<file path="src/rtl/dev_reshuffler_csr_master.sv">
// CSR req/rsp initiator: queues {addr, data, we} commands and issues them one at a time.
// Optional watchdog: define DEV_CSR_MASTER_TIMEOUT_EN.
module dev_reshuffler_csr_master #(
  parameter int unsigned RegCount      = 8,
  parameter int unsigned RegDataWidth  = 32,
  parameter int unsigned RegAddrWidth  = $clog2(RegCount),
  parameter int unsigned CmdDepth      = 4,
  parameter int unsigned TimeoutCycles = 256
) (
  input  logic                        clk_i,
  input  logic                        rst_ni,
  input  logic [RegAddrWidth-1:0]     cmd_addr_i,
  input  logic [RegDataWidth-1:0]     cmd_wr_data_i,
  input  logic                        cmd_wr_en_i,
  input  logic                        cmd_valid_i,
  output logic                        cmd_ready_o,
  output logic [RegAddrWidth-1:0]     csr_addr_o,
  output logic [RegDataWidth-1:0]     csr_wr_data_o,
  output logic                        csr_wr_en_o,
  output logic                        csr_req_valid_o,
  input  logic                        csr_req_ready_i,
  input  logic [RegDataWidth-1:0]     csr_rd_data_i,
  input  logic                        csr_rsp_valid_i,
  output logic                        csr_rsp_ready_o,
  output logic [RegDataWidth-1:0]     rd_data_o,
  output logic                        rd_valid_o,
  input  logic                        rd_ready_i,
  output logic                        busy_o,
  output logic [$clog2(CmdDepth):0]   cmd_count_o,
  output logic                        timeout_err_o
);

  localparam int unsigned PtrWidth   = $clog2(CmdDepth);
  localparam int unsigned CntWidth   = PtrWidth + 1;
  localparam int unsigned EntryWidth = RegAddrWidth + RegDataWidth + 1;

  typedef enum logic [1:0] {ST_IDLE, ST_REQ, ST_RSP, ST_OUT} state_e;

  state_e                   state_reg;
  logic [EntryWidth-1:0]    fifo_mem [CmdDepth];
  logic [PtrWidth-1:0]      wr_ptr_reg;
  logic [PtrWidth-1:0]      rd_ptr_reg;
  logic [CntWidth-1:0]      count_reg;
  logic [RegAddrWidth-1:0]  csr_addr_reg;
  logic [RegDataWidth-1:0]  csr_wr_data_reg;
  logic                     csr_wr_en_reg;
  logic                     req_valid_reg;
  logic [RegDataWidth-1:0]  rd_data_reg;
  logic                     rd_valid_reg;
  logic                     fifo_full;
  logic                     fifo_empty;
  logic                     push;
  logic                     pop;
  logic                     tmo_fire;

  assign fifo_full  = (count_reg == CntWidth'(CmdDepth));
  assign fifo_empty = (count_reg == '0);
  // Ready looks only at full, so a pop in the same cycle never frees a slot early.
  assign push       = cmd_valid_i && !fifo_full;
  assign pop        = (state_reg == ST_IDLE) && !fifo_empty;

  always_ff @(posedge clk_i) begin
    if (push) begin
      fifo_mem[wr_ptr_reg] <= {cmd_addr_i, cmd_wr_data_i, cmd_wr_en_i};
    end
  end

  always_ff @(posedge clk_i or negedge rst_ni) begin
    if (!rst_ni) begin
      wr_ptr_reg <= '0;
      rd_ptr_reg <= '0;
      count_reg  <= '0;
    end else begin
      if (push) wr_ptr_reg <= wr_ptr_reg + PtrWidth'(1);
      if (pop)  rd_ptr_reg <= rd_ptr_reg + PtrWidth'(1);
      case ({push, pop})
        2'b10:   count_reg <= count_reg + CntWidth'(1);
        2'b01:   count_reg <= count_reg - CntWidth'(1);
        default: count_reg <= count_reg;
      endcase
    end
  end

`ifdef DEV_CSR_MASTER_TIMEOUT_EN
  localparam int unsigned TmoWidth = $clog2(TimeoutCycles + 1);

  logic [TmoWidth-1:0] tmo_cnt_reg;
  logic                tmo_err_reg;
  logic                stalled;

  assign stalled  = ((state_reg == ST_REQ) && !csr_req_ready_i) ||
                    ((state_reg == ST_RSP) && !csr_rsp_valid_i);
  assign tmo_fire = stalled && (tmo_cnt_reg == TmoWidth'(TimeoutCycles - 1));

  // Any state change (handshake or timeout) restarts the count from zero.
  always_ff @(posedge clk_i or negedge rst_ni) begin
    if (!rst_ni) begin
      tmo_cnt_reg <= '0;
      tmo_err_reg <= 1'b0;
    end else begin
      if (stalled && !tmo_fire) tmo_cnt_reg <= tmo_cnt_reg + TmoWidth'(1);
      else                      tmo_cnt_reg <= '0;
      if (tmo_fire) tmo_err_reg <= 1'b1;
    end
  end

  assign timeout_err_o = tmo_err_reg;
`else
  assign tmo_fire      = 1'b0;
  assign timeout_err_o = 1'b0;
`endif

  always_ff @(posedge clk_i or negedge rst_ni) begin
    if (!rst_ni) begin
      state_reg       <= ST_IDLE;
      csr_addr_reg    <= '0;
      csr_wr_data_reg <= '0;
      csr_wr_en_reg   <= 1'b0;
      req_valid_reg   <= 1'b0;
      rd_data_reg     <= '0;
      rd_valid_reg    <= 1'b0;
    end else begin
      case (state_reg)
        ST_IDLE: begin
          if (!fifo_empty) begin
            {csr_addr_reg, csr_wr_data_reg, csr_wr_en_reg} <= fifo_mem[rd_ptr_reg];
            req_valid_reg <= 1'b1;
            state_reg     <= ST_REQ;
          end
        end
        ST_REQ: begin
          if (csr_req_ready_i) begin
            req_valid_reg <= 1'b0;
            state_reg     <= ST_RSP;
          end else if (tmo_fire) begin
            req_valid_reg <= 1'b0;
            state_reg     <= ST_IDLE;
          end
        end
        ST_RSP: begin
          if (csr_rsp_valid_i) begin
            if (csr_wr_en_reg) begin
              state_reg <= ST_IDLE;
            end else begin
              rd_data_reg  <= csr_rd_data_i;
              rd_valid_reg <= 1'b1;
              state_reg    <= ST_OUT;
            end
          end else if (tmo_fire) begin
            state_reg <= ST_IDLE;
          end
        end
        ST_OUT: begin
          if (rd_ready_i) begin
            rd_valid_reg <= 1'b0;
            state_reg    <= ST_IDLE;
          end
        end
        default: state_reg <= ST_IDLE;
      endcase
    end
  end

  assign cmd_ready_o     = !fifo_full;
  assign csr_addr_o      = csr_addr_reg;
  assign csr_wr_data_o   = csr_wr_data_reg;
  assign csr_wr_en_o     = csr_wr_en_reg;
  assign csr_req_valid_o = req_valid_reg;
  assign csr_rsp_ready_o = (state_reg == ST_RSP);
  assign rd_data_o       = rd_data_reg;
  assign rd_valid_o      = rd_valid_reg;
  assign busy_o          = (state_reg != ST_IDLE) || !fifo_empty;
  assign cmd_count_o     = count_reg;

endmodule

</file>
<file path="config.mk">
export PLATFORM = asap7
export DESIGN_NAME = dev_reshuffler_csr_master
export DESIGN_NICKNAME = d
export VERILOG_FILES = /design/src/rtl/dev_reshuffler_csr_master.sv
export SDC_FILE = /design/constraint.sdc
export NUM_CORES = 1
export LEC_CHECK = 0
export BUFFER_PORTS_ARGS = -buffer_cell BUFx2_ASAP7_75t_R
export CORE_MARGIN = 1
export CORE_UTILIZATION = 50
export CORNER = TC
export DETAILED_ROUTE_END_ITERATION = 6
export GPL_TIMING_DRIVEN = 1
export MAX_ROUTING_LAYER = M5
export PLACE_DENSITY = 0.75
export SYNTH_ARGS = -nofsm -noshare
export SYNTH_HDL_FRONTEND = slang
export SYNTH_SLANG_ARGS = --single-unit
</file>
<file path="constraint.sdc">
# times in ps, capacitances in fF
create_clock -name clk_i -period 250 [get_ports clk_i]
set_input_delay 25 -clock clk_i [delete_from_list [all_inputs] [get_ports clk_i]]
set_output_delay 25 -clock clk_i [all_outputs]
set_load 2 [all_outputs]
</file>
=== Word level (Yosys, flattened, before mapping) ===
Memories as Yosys holds them, arrays and structs flattened. A register that Yosys moved wholly into a read port is not among the register bits.
Cells that the tools add are included.

* ROM bits: 0
* Output and inout port bits: 77
* Memories kept: 1
* Logic and storage cells: 58
* Bits in latches: 0
* Memory bits (writable): 144
* Bits in registers: 43
* Input bits: 74

{| class="wikitable"
|+ Memories
! memory !! depth !! bits a word !! rd ports !! clocked after Yosys merged registers in !! wr ports !! line !! text
|-
| fifo_mem || 4 || 36 || 1 || 1 || 1 || 40 || <nowiki>logic [EntryWidth-1:0] fifo_mem [CmdDepth];</nowiki>
|}

* Bitwise logic cells: 2
* Shifts and indexed selects: 0
* Order comparisons: 0
* Reductions and logical operators: 17
* Add/subtract/negate cells: 4
* Multiplexer cells: 16
* $mul: 0
* Eq/ne operators: 11
* Divide/modulo/power cells: 0

{| class="wikitable"
|+ Operator list
! kind !! number
|-
| $mux W2 || 5
|-
| $ne A2 B2 Y1 const B || 5
|-
| $pmux W2 S4 || 1
|-
| $reduce_and A4 Y1 || 2
|-
| $reduce_bool A2 Y1 || 4
|-
| $mux W1 || 7
|-
| $eq A2 B2 Y1 const B || 3
|-
| $pmux W3 S2 || 1
|-
| $reduce_and A3 Y1 || 2
|-
| $add A2 B1 Y2 const B || 2
|-
| $eq A2 B1 Y1 const B || 2
|-
| $pmux W1 S2 || 2
|-
| $add A3 B1 Y3 const B || 1
|-
| $eq A3 B3 Y1 const B || 1
|-
| $logic_not A1 Y1 || 3
|-
| $logic_not A3 Y1 || 1
|-
| $sub A3 B1 Y3 const B || 1
|-
| $logic_and A1 B1 Y1 || 2
|-
| $logic_not A2 Y1 || 1
|-
| $not A1 Y1 || 2
|-
| $reduce_and A2 Y1 || 1
|-
| $logic_or A1 B1 Y1 || 1
|}

=== Logic depth before layout (Yosys ltp) ===
Gate-level depths: netlist of run 1.

* Word-level depth: 5
* Depth in mapped cells: 7

=== Worst setup path after synthesis of run 1 ===
Ideal clock, no wire load.

* Path type: reg-to-reg
* Start point: register count_reg[1] (netlist: cmd_count_o[1])
* End point: memory fifo_mem[1][10] in the netlist's numbering
* Slack: 3.9 ps
* Required time: 233.0 ps
* Arrival time: 229.1 ps
* Period minus slack after synthesis: 246.1 ps
* Setup time: 17.0 ps
* Stages on the path, launching flop included: 7
* Cell sequence: DFFASRHQNx1 NAND2x2 OA211x2 BUFx6f NAND2x2 BUFx6f AO21x2

* Longest elaborated chain between the ends: 5

{| class="wikitable"
|+ RTL lines
! item !! line !! text
|-
| start: declaration || 43 || <nowiki>logic [CntWidth-1:0] count_reg;</nowiki>
|-
| start signal: assignment || 77 || <nowiki>2'b10: count_reg <= count_reg + CntWidth'(1);</nowiki>
|-
| start signal: assignment || 78 || <nowiki>2'b01: count_reg <= count_reg - CntWidth'(1);</nowiki>
|-
| start signal: assignment || 79 || <nowiki>default: count_reg <= count_reg;</nowiki>
|-
| $eq A3 B3 Y1 || 56 || <nowiki>assign fifo_full = (count_reg == CntWidth'(CmdDepth));</nowiki>
|-
| $logic_not A1 Y1 || 59 || <nowiki>assign push = cmd_valid_i && !fifo_full;</nowiki>
|-
| $logic_and A1 B1 Y1 || 59 ||
|-
| $mux W1 || 63 || <nowiki>if (push) begin</nowiki>
|-
| $mux W1 (not written as such) || 64 || <nowiki>fifo_mem[wr_ptr_reg] <= {cmd_addr_i, cmd_wr_data_i, cmd_wr_en_i};</nowiki>
|-
| end: declaration || 40 ||
|}

No other way between the ends.

=== Worst setup path in the final report of run 1 ===
* Start point: register count_reg[0] (netlist: cmd_count_o[0])
* End point: output cmd_ready_o

* Longest elaborated chain between the ends: 2

{| class="wikitable"
|+ RTL lines
! item !! line !! text
|-
| $eq A3 B3 Y1 || 56 ||
|-
| $logic_not A1 Y1 || 164 || <nowiki>assign cmd_ready_o = !fifo_full;</nowiki>
|-
| end: declaration || 16 || <nowiki>output logic cmd_ready_o,</nowiki>
|}

No other way between the ends.

==> results of run 1 <==
[final cells by class]
class,count,area [um2],share of cell area
Sequential cell,223,71.9,0.367
Multi-Input combinational cell,626,59.9,0.306
Timing Repair Buffer,504,42.4,0.217
Inverter,173,7.70,0.0393
Clock buffer,48,6.78,0.0346
Tap cell,126,3.67,0.0188
Tie cell,80,3.50,0.0179
[metal layers]
layer	wire, um	GRT usage	part of all wire	up-vias
M1	-	-	-	4558
M2	1280	0.262	0.36	6267
M3	1730	0.226	0.48	869
M4	477	0.0240	0.13	103
M7	0	-	0	-
M5	86	0.0218	0.024	0
M6	0	-	0	0
[tightest hold or removal path, stage by stage]
cell and delay, ps:
BUFx2 15, BUFx2 17, BUFx2 17, BUFx2 20, AO21x1 21
[power groups by stage]
stage	Combinational [W]	Sequential (W)	Clock, W
final	0.00313	0.00234	0.000861
after detailed placement	0.00274	0.00237	0
after CTS	0.00289	0.00233	0.000866
after global placement	0.00271	0.00236	0
after floorplan	0.00232	0.00233	0
after global routing	0.00326	0.00237	0.000901
[what timing repair did]
item / CTS / global route
hold buffers: 253 / 12
setup buffers: 10 / 24
endpoints found under the setup margin: 32 / 152
resized for setup: 23 / 68
cloned: 0 / 16
hold endpoints to repair: 262 / 24
pin swaps: 12 / 37
[how the worst min path moves through the flow]
stage,from,to,cells after the start
2_1_floorplan,rst_ni,cmd_count_o[0],0
3_3_place_gp,rst_ni,rd_data_o[9],1
3_5_place_dp,rst_ni,rd_data_o[11],1
4_1_cts,cmd_wr_data_i[27],fifo_mem[3][28],5
5_1_grt,cmd_wr_data_i[20],fifo_mem[2][21],5
6_report,cmd_wr_data_i[20],fifo_mem[2][21],5
[stage by stage]
stage	hold WS, ps	util
after floorplan	3.84	-
after global placement	33.7	0.557
after detailed placement	33.3	0.557
after CTS	0.454	0.650
after global routing	-0.433	0.675
final	4.22	0.675
[kinds of logic after synthesis]
family | after synthesis
DFF | 223
and+or+nand+nor | 299
xor gates and xnor gates | 5
other | 2
buffers and inverters | 252
AOI/OAI and AO/OA | 318
[cells in the final DEF, fill, tap and decap left out, types with 3 or more instances in the layout]
cell	instances
AND2x4	3
AND3x1	63
AO21x1	144
AO21x2	40
AOI21x1	15
BUFx12f	10
BUFx2	422
BUFx3	40
BUFx4	4
BUFx4f	9
BUFx6f	39
BUFx8	24
DFFASRHQNx1	79
DFFHQNx1	144
INVx1	168
INVx2	3
NAND2x1	78
NAND2x2	7
NOR2x1	108
OA211x2	77
OA21x2	39
OR3x1	40
TIEHIx1	79
XNOR2x2	5
==> reports/metrics.cfg, run 1 <==
[worst_setup_path]
slowest_delay_ps = 73
crit_chain = BUFx3, AND2x4, NAND2x1, BUFx3
crit_required_ps = 225
r2r_start = cmd_count_o[1]
reg2reg_to = fifo_mem[1][25]
start_kind = flop
cpMaxStageDelayCell = DFFASRHQNx1
crit_cells = 4
crit_fanout = 3
crit_path_end_kind = output port
critPathArrivalTime_ps = 255
cpLargestDelayFamily = flip-flops
ff2ff_path_depth = 7
critPathKind = reg -> out
startpoint = cmd_count_o[0]
cp-endpoint = cmd_ready_o
ff2ff_setup_slack_ps = -19
cpMostUsedCell = BUFx3
crit_buf_inv = 2

[synthesis]
synthTopCellsByCount = INVx1 (170), AO21x1 (144), DFFHQNx1 (144)
yosysMostFrequentCell = INVx1
yosysSeqAreaShare = 0.491
synth_flop_cell = DFFHQNx1
synth_area_um2 = 146
async_reset_ff_frac = 0.354
syn-mean-instance-area_um2 = 0.133
synth_compound_area_frac = 0.217
syn_inst = 1099
synth-seq-cells = 223
synth_top_cell_by_area = DFFHQNx1
yosysWarnings = 1
synth_comb_area_leader = compound AO/OA/AOI/OAI gates
synth.area.top_cells = DFFHQNx1 (29%), DFFASRHQNx1 (20%), AO21x1 (8.6%)
synth_cell_types = 27
synth_xor_area_frac = 0.00548
synth_top_area_share = 0.287
synthSimpleGateAreaFrac = 0.180
synthAdderAreaFrac = 0

[route]
viasPerCell = 6.63
initialDrtViolationCount = 349
route.detailed.drc = 0
routedWlPerCell_um = 2.01
num_vias = 11797
wirelength_um = 3580
ant_nets = 0
drtPass1Iterations = 4

[final_layout]
nets = 1708
fillers = 1315
top_register = fifo_mem
diodes = 0
largest_reg_flops = 144
instances_no_fill = 1780
drive_gt1_frac = 0.442
design_area_um2 = 196
syn_to_final_growth_pct = 33.8

[timing]
setup_slack_ps = -29.8
max_slew_margin = 0.611
fin_crit_sh = 1.12
rsz0062_at_grt = true
finalSetupViolations = 85
skew_ps = 7.11
tightest_slew_ps = 125
final-hold-violation-count = 0
finalCriticalPeriod_ps = 280
finalMaxSlewViolations = 0
fin_setup_tns_ps = -1005
fmax_mhz = 3570

[outcome]
violations = setup timing
outcome = finished, violations left

[power]
p_switching_w = 0.00217
pwr-share-clk = 0.136
pwr-share-comb = 0.494
powerDensity_nw_per_um2 = 32300
seq_power_share = 0.370
leakage_nw = 160
p_sw_frac = 0.343
power_w = 0.00633
p_int_w = 0.00416
peakVddDrop_mv = 10.5

[global_routing]
grt_overflow_total = 0
grt_max_degree = 49
grt_pass1_wl_um = 5260
track_usage = 0.143
grt_pass1_vias = 10400

[flow_run]
maxCapViolCount = 0

[place]
place_inst = 1418
gp_congestion = 0.590
portBuffers = 149
placed_area_um2 = 162
dp_worst_setup_slack_ps = -2.52
hpwl_um = 2000

[clock_network]
cts_made_buffers = 26
cts_max_level = 1
clk_latency_ps = 98
cts.clk_slew.worst_paths_ps = 16
cts_tree = built
cts.sinks = 223
cts_max_path_buffers = 3
cts_root_buffer = BUFx4

[die]
die_area_um2 = 365
die_y_um = 19.1
start_util = 0.504
ios = 151
die_w_um = 19.1
fp-row-count = 63
core_area_um2 = 290

[min_path]
hold_class = in -> reg

Note: power is estimated with default switching activity, not from simulation.
==> run 2: changes to the inputs <==
==> config.mk (replaced) <==
export PLATFORM = asap7
export DESIGN_NAME = dev_reshuffler_csr_master
export DESIGN_NICKNAME = d
export VERILOG_FILES = /design/src/rtl/dev_reshuffler_csr_master.sv
export SDC_FILE = /design/constraint.sdc
export NUM_CORES = 1
export LEC_CHECK = 0
export CORE_MARGIN = 1
export CORE_UTILIZATION = 28
export CORNER = TC
export DETAILED_ROUTE_END_ITERATION = 6
export DONT_BUFFER_PORTS = 1
export GPL_TIMING_DRIVEN = 1
export MAX_ROUTING_LAYER = M5
export RECOVER_POWER = 25
export SYNTH_ARGS = -nofsm -noshare
export SYNTH_HDL_FRONTEND = slang
export SYNTH_SLANG_ARGS = --single-unit
==> run 2 against run 1 <==
Compared with the run above: the flow finishes with violations (slew limit, setup timing); non-clock buffer count fell by 131; sequential power barely moved; core utilization fell by 31 points; clock skew rose by 0.62 ps; fmax rose by 6.3%; power fell by 3.1%; sequential cell count did not move; combinational power fell by 5%; global-route usage fell by 5.7 points; die area rose by 69%; register-to-register slack improved by 6 ps; critical path type is now reg -> reg; critical endpoint is now fifo_mem[3][16]; largest power group unchanged.
==> reports/metrics.cfg, run 2 (synthesized netlist as in run 1, its figures left out) <==
[final_layout]
drive_gt1_frac = 0.386  ; -0.0560
layout_commonest_cell = BUFx2
nets = 1562  ; -8.5%
top_register = fifo_mem
diodes = 0  ; unchanged
largest_reg_flops = 144  ; unchanged
layout_common_cells = BUFx2 (283), INVx1 (168), AO21x1 (144), DFFHQNx1 (144), NOR2x1 (104)
syn_to_final_growth_pct = 27.5

[clock_network]
cts_tree = built
cts_root_buffer = BUFx8
cts_max_level = 1  ; unchanged
cts.sinks = 223  ; unchanged
clk_latency_ps = 84  ; -14 ps
cts_max_path_buffers = 3  ; unchanged
cts_made_buffers = 15  ; -42%
cts.clk_slew.worst_paths_ps = 17  ; about the same

[die]
fp-row-count = 84  ; +33%
die_w_um = 24.9  ; +30%
die_area_um2 = 618  ; +69%
start_util = 0.283  ; -0.221
ios = 151  ; unchanged
core_area_um2 = 517  ; +78%
die_y_um = 24.9  ; +30%

[timing]
skew_ps = 7.74  ; +0.622 ps
max_slew_margin = -0.287  ; -0.898
rsz0062_at_grt = true
finalCriticalPeriod_ps = 263  ; -16.5 ps
final-hold-violation-count = 0  ; unchanged
finalSetupViolations = 79  ; -7.1%
fin_crit_sh = 1.05  ; -0.0660
fmax_mhz = 3800  ; +6.3%
tightest_slew_ps = 412  ; +287 ps
finalMaxSlewViolations = 80  ; +80
fin_setup_tns_ps = -417  ; +589 ps
setup_slack_ps = -13.4  ; +16.5 ps

[route]
m2_length_um = 1490  ; +16%
ant_nets = 0  ; unchanged
routedWlPerCell_um = 2.23  ; +11%
route.detailed.drc = 0  ; unchanged
initialDrtViolationCount = 217  ; -38%
viasPerCell = 6.59  ; -0.51%
wl_m3_um = 1730  ; +0.23%
dr_wl_m4_um = 416  ; -13%
drtPass1Iterations = 4  ; unchanged
wirelength_um = 3720  ; +3.9%
num_vias = 10965  ; -7.1%

[worst_setup_path]
start_kind = flop
critPathArrivalTime_ps = 331  ; +76 ps
crit_fanout = 5  ; +2
crit_path_end_kind = flop
crit_required_ps = 317  ; +92 ps
critPathKind = reg -> reg

[outcome]
outcome = finished, violations left
violations = slew limit, setup timing

[place]
portBuffers = 0  ; -100%
dp_worst_setup_slack_ps = -5.15  ; -2.63 ps
hpwl_um = 2120  ; +6.0%
gp_congestion = 0.613  ; +3.9%

[power]
peakVddDrop_mv = 7.55  ; -28%
leakage_nw = 151  ; -5.4%
powerDensity_nw_per_um2 = 32900  ; +1.8%

[flow_run]
maxCapViolCount = 0  ; unchanged

[global_routing]
grt_max_degree = 80  ; +63%
grt_pass1_wl_um = 5260  ; unchanged
grt_pass1_vias = 9659  ; -7.1%
track_usage = 0.0860  ; -0.0570
grt_overflow_total = 0  ; unchanged

[min_path]
hold_class = in -> reg

-- run 2: worst paths after layout --
path | from | end | slack, ps | cells past startpoint
max in group asynchronous | rst_ni | csr_wr_data_o[0] | 69 | 5
min reg2reg | csr_req_valid_o | csr_req_valid_o | 57 | 1
max reg2reg | cmd_count_o[1] | fifo_mem[3][16] | -13 | 8
min | cmd_wr_data_i[5] | fifo_mem[0][6] | 5 | 4
max | cmd_count_o[1] | fifo_mem[3][16] | -13 | 8
min in group asynchronous | rst_ni | rd_data_o[26] | 73 | 5
-- run 2: power by group --
group | internal (W) | leakage [nW] | switching, W | total (W)
Clock | 0.000435 | 8.69 | 0.000408 | 0.000843
Combinational | 0.00154 | 94.9 | 0.00142 | 0.00296
Sequential | 0.00200 | 47.4 | 0.000331 | 0.00233
-- run 2: cell type report --
class | instances | area [um2]
Fill cell | 2334 | 330
Sequential cell | 223 | 71.9
Multi-Input combinational cell | 622 | 59.4
Timing Repair Buffer | 373 | 33.3
Inverter | 173 | 7.68
Tap cell | 168 | 4.90
Clock buffer | 17 | 4.88
Tie cell | 80 | 3.50
Clock inverter | 7 | 0.977
-- run 2: metal layers --
layer,global-route usage,share of wire
M2,0.161,0.40
M3,0.128,0.47
M4,0.0214,0.11
M5,0.0115,0.020
M6,-,0
M7,-,0
-- run 2: metrics by stage --
stage                     hold WS, ps  power (W)  std cells  area, um2   util
final                            4.54    0.00614       1663        187  0.361
after global routing             1.04    0.00636       1663        187  0.361
after CTS                       -5.17    0.00595       1621        180  0.349
after detailed placement         6.28    0.00495       1317        153  0.296
after global placement           6.46    0.00492       1317        153  0.296
after floorplan                  3.84    0.00465       1177        150      -
-- run 2: worst max-delay path, stage by stage, from the launching register on --
cell,delay [ps]
DFFASRHQNx1,72
NAND2x2,15
BUFx6f,20
OA211x2,39
BUFx3,26
BUFx3,21
BUFx16f,20
NOR2x1,11
AO21x1,17
-- run 2: timing repair --
item                                   4_1_cts  5_1_grt
pin swaps                                    2       38
setup buffers                               10       13
gates cloned                                 0       17
setup endpoints to repair                   52      180
endpoints found under the hold margin      264       19
hold buffers                               271       12
==> run 3: changes to the inputs <==
--- a/config.mk
+++ b/config.mk
@@ -5,6 +5,7 @@
 export SDC_FILE = /design/constraint.sdc
 export NUM_CORES = 1
 export LEC_CHECK = 0
+export CORE_ASPECT_RATIO = 1.5
 export CORE_MARGIN = 1
 export CORE_UTILIZATION = 28
 export CORNER = TC
==> run 3 against run 2 <==
Compared with the run above: the run still ends with slew limit, setup timing unresolved; sequential cell count did not move; non-clock buffer count fell by 33; count of clock-buffer cells in the layout rose by 4; sequential power barely moved; largest power group unchanged.
==> reports/metrics.cfg, run 3 (synthesized netlist as in run 1, its figures left out) <==
[power]
p_switching_w = 0.00210  ; -2.7%
pwr-share-clk = 0.140  ; +0.003
p_int_w = 0.00389  ; -2.2%
peakVddDrop_mv = 7.61  ; +0.77%
pwr-share-comb = 0.470  ; -0.012
p_sw_frac = 0.350  ; -0.00119
seq_power_share = 0.390  ; +0.010
leakage_nw = 143  ; -5.3%
powerDensity_nw_per_um2 = 32700  ; -0.58%

[global_routing]
grt_max_degree = 80  ; unchanged
grt_pass1_wl_um = 5430  ; +3.3%
grt_overflow_total = 0  ; unchanged
track_usage = 0.0892  ; +0.00326
grt_pass1_vias = 10062  ; +4.2%

[worst_setup_path]
crit_path_end_kind = flop
start_kind = flop
crit_buf_inv = 1  ; -3
critPathKind = reg -> reg
cpLargestDelayFamily = flip-flops
critPathArrivalTime_ps = 327  ; -3 ps
slowest_delay_ps = 69  ; -3 ps
crit_cells = 5  ; -3
crit_chain = BUFx10, NAND2x1, OA211x2, OR3x1, OA21x2
cpMaxStageDelayCell = DFFASRHQNx1
crit_required_ps = 314  ; -4 ps
crit_fanout = 56  ; +51
ff2ff_path_depth = 5  ; -3

[outcome]
violations = slew limit, setup timing
outcome = finished, violations left

[clock_network]
cts.clk_slew.worst_paths_ps = 22  ; +4 ps
clk_latency_ps = 82  ; -2 ps
cts_tree = built
cts_root_buffer = BUFx8
cts_max_path_buffers = 3  ; unchanged
cts.sinks = 223  ; unchanged
cts_max_level = 1  ; unchanged
cts_made_buffers = 14  ; -1

[flow_run]
maxCapViolCount = 0  ; unchanged

[min_path]
hold_class = in -> reg
holdPathStages = 4  ; unchanged

[final_layout]
fillers = 2370  ; +1.5%
nets = 1528  ; -2.2%
drive_gt1_frac = 0.375  ; -0.0111
layout_commonest_cell = BUFx2
syn_to_final_growth_pct = 25.2
layout_common_cells = BUFx2 (273), INVx1 (168), AO21x1 (144), DFFHQNx1 (144), NOR2x1 (107)
largest_reg_flops = 144  ; unchanged
diodes = 0  ; unchanged
top_register = fifo_mem
design_area_um2 = 183  ; -1.8%
multi_input_area_um2 = 59.6  ; +0.29%
seqCellArea_um2 = 71.9  ; unchanged

[timing]
finalSetupViolations = 37  ; -53%
setup_slack_ps = -13.8  ; -0.405 ps
hold_slack_ps = 1.21  ; -3.33 ps
tightest_slew_ps = 401  ; -11.2 ps
fmax_mhz = 3790  ; -0.15%
rsz0062_at_grt = true
finalMaxSlewViolations = 80  ; unchanged
finalCriticalPeriod_ps = 264  ; +0.405 ps
max_slew_margin = -0.252  ; +0.0351
final-hold-violation-count = 0  ; unchanged
skew_ps = 7.53  ; -0.208 ps
fin_crit_sh = 1.06  ; +0.00162

[die]
die_y_um = 30.0  ; +21%
core_area_um2 = 518  ; +0.25%
start_util = 0.283  ; -0.000693
ios = 151  ; unchanged
die_area_um2 = 620  ; +0.30%
fp-row-count = 103  ; +23%
die_w_um = 20.7  ; -17%

[route]
initialDrtViolationCount = 197  ; -9.2%
viasPerCell = 6.40  ; -3.0%
wirelength_um = 3600  ; -3.1%
drtPass1Iterations = 4  ; unchanged
routedWlPerCell_um = 2.16  ; -3.4%
ant_nets = 0  ; unchanged
num_vias = 10669  ; -2.7%
route.detailed.drc = 0  ; unchanged

[place]
dp_worst_setup_slack_ps = -1.01  ; +4.14 ps
portBuffers = 0  ; unchanged
hpwl_um = 2250  ; +6.0%
placed_area_um2 = 154  ; +0.91%
gp_congestion = 0.577  ; -5.9%

[run 3: worst paths after layout]
kind | endpoint | startpoint | slack [ps]
min in group asynchronous | csr_wr_data_o[4] | rst_ni | 73
min | fifo_mem[0][12] | cmd_wr_data_i[11] | 1
max | csr_wr_data_o[8] | rd_ptr_reg[0] | -14
max in group asynchronous | rd_valid_o | rst_ni | 84
max reg2reg | csr_wr_data_o[8] | rd_ptr_reg[0] | -14
min reg2reg | csr_req_valid_o | csr_req_valid_o | 56
[run 3: cell type report]
cell class,count,area share
flip-flops and latches,223,0.392
clock inverters,3,0.00294
multi-input cells,622,0.325
inverters,173,0.0418
repair buffers,340,0.157
tie cells,80,0.0191
clock buffers,21,0.0293
well taps,206,0.0328
[run 3: power by group through the flow]
| stage | Combinational (W) | Clock [W] | Sequential (W) |
|---|---|---|---|
| floorplan | 0.00232 | 0 | 0.00233 |
| global placement | 0.00258 | 0 | 0.00236 |
| detailed placement | 0.00260 | 0 | 0.00237 |
| CTS | 0.00276 | 0.000853 | 0.00233 |
| global route | 0.00297 | 0.000880 | 0.00236 |
| finish | 0.00282 | 0.000840 | 0.00233 |
[run 3: per-stage QoR]
| step | utilization | TNS [ps] | power, W | std cells |
|---|---|---|---|---|
| finish | 0.354 | -112 | 0.00599 | 1668 |
| global route | 0.354 | -378 | 0.00621 | 1668 |
| CTS | 0.350 | -26.8 | 0.00594 | 1658 |
| detailed placement | 0.298 | -1.01 | 0.00497 | 1357 |
| global placement | 0.298 | -0.0767 | 0.00495 | 1357 |
| floorplan | - | 0 | 0.00465 | 1177 |
[run 3: worst reg2reg max path: stages, from the launching register on]
cell and delay, ps:
DFFASRHQNx1 69, BUFx10 37, NAND2x1 72, OA211x2 31
OR3x1 17, OA21x2 21
[run 3: repair_timing]
action | 4_1_cts | 5_1_grt
cloned | 0 | 3
setup buffers | 6 | 5
pin swaps | 2 | 8
hold endpoints to repair | 264 | 3
hold buffers | 272 | 2
endpoints found under the setup margin | 21 | 89
[run 3: routing by layer]
metal / GRT usage / share of wire / vias up / wire, um
M1: - / - / 4182 / -
M2: 0.145 / 0.36 / 5832 / 1310
M3: 0.155 / 0.52 / 565 / 1890
M4: 0.0159 / 0.085 / 90 / 306
M5: 0.0144 / 0.027 / 0 / 96
M6: - / 0 / 0 / 0
M7: - / 0 / - / 0
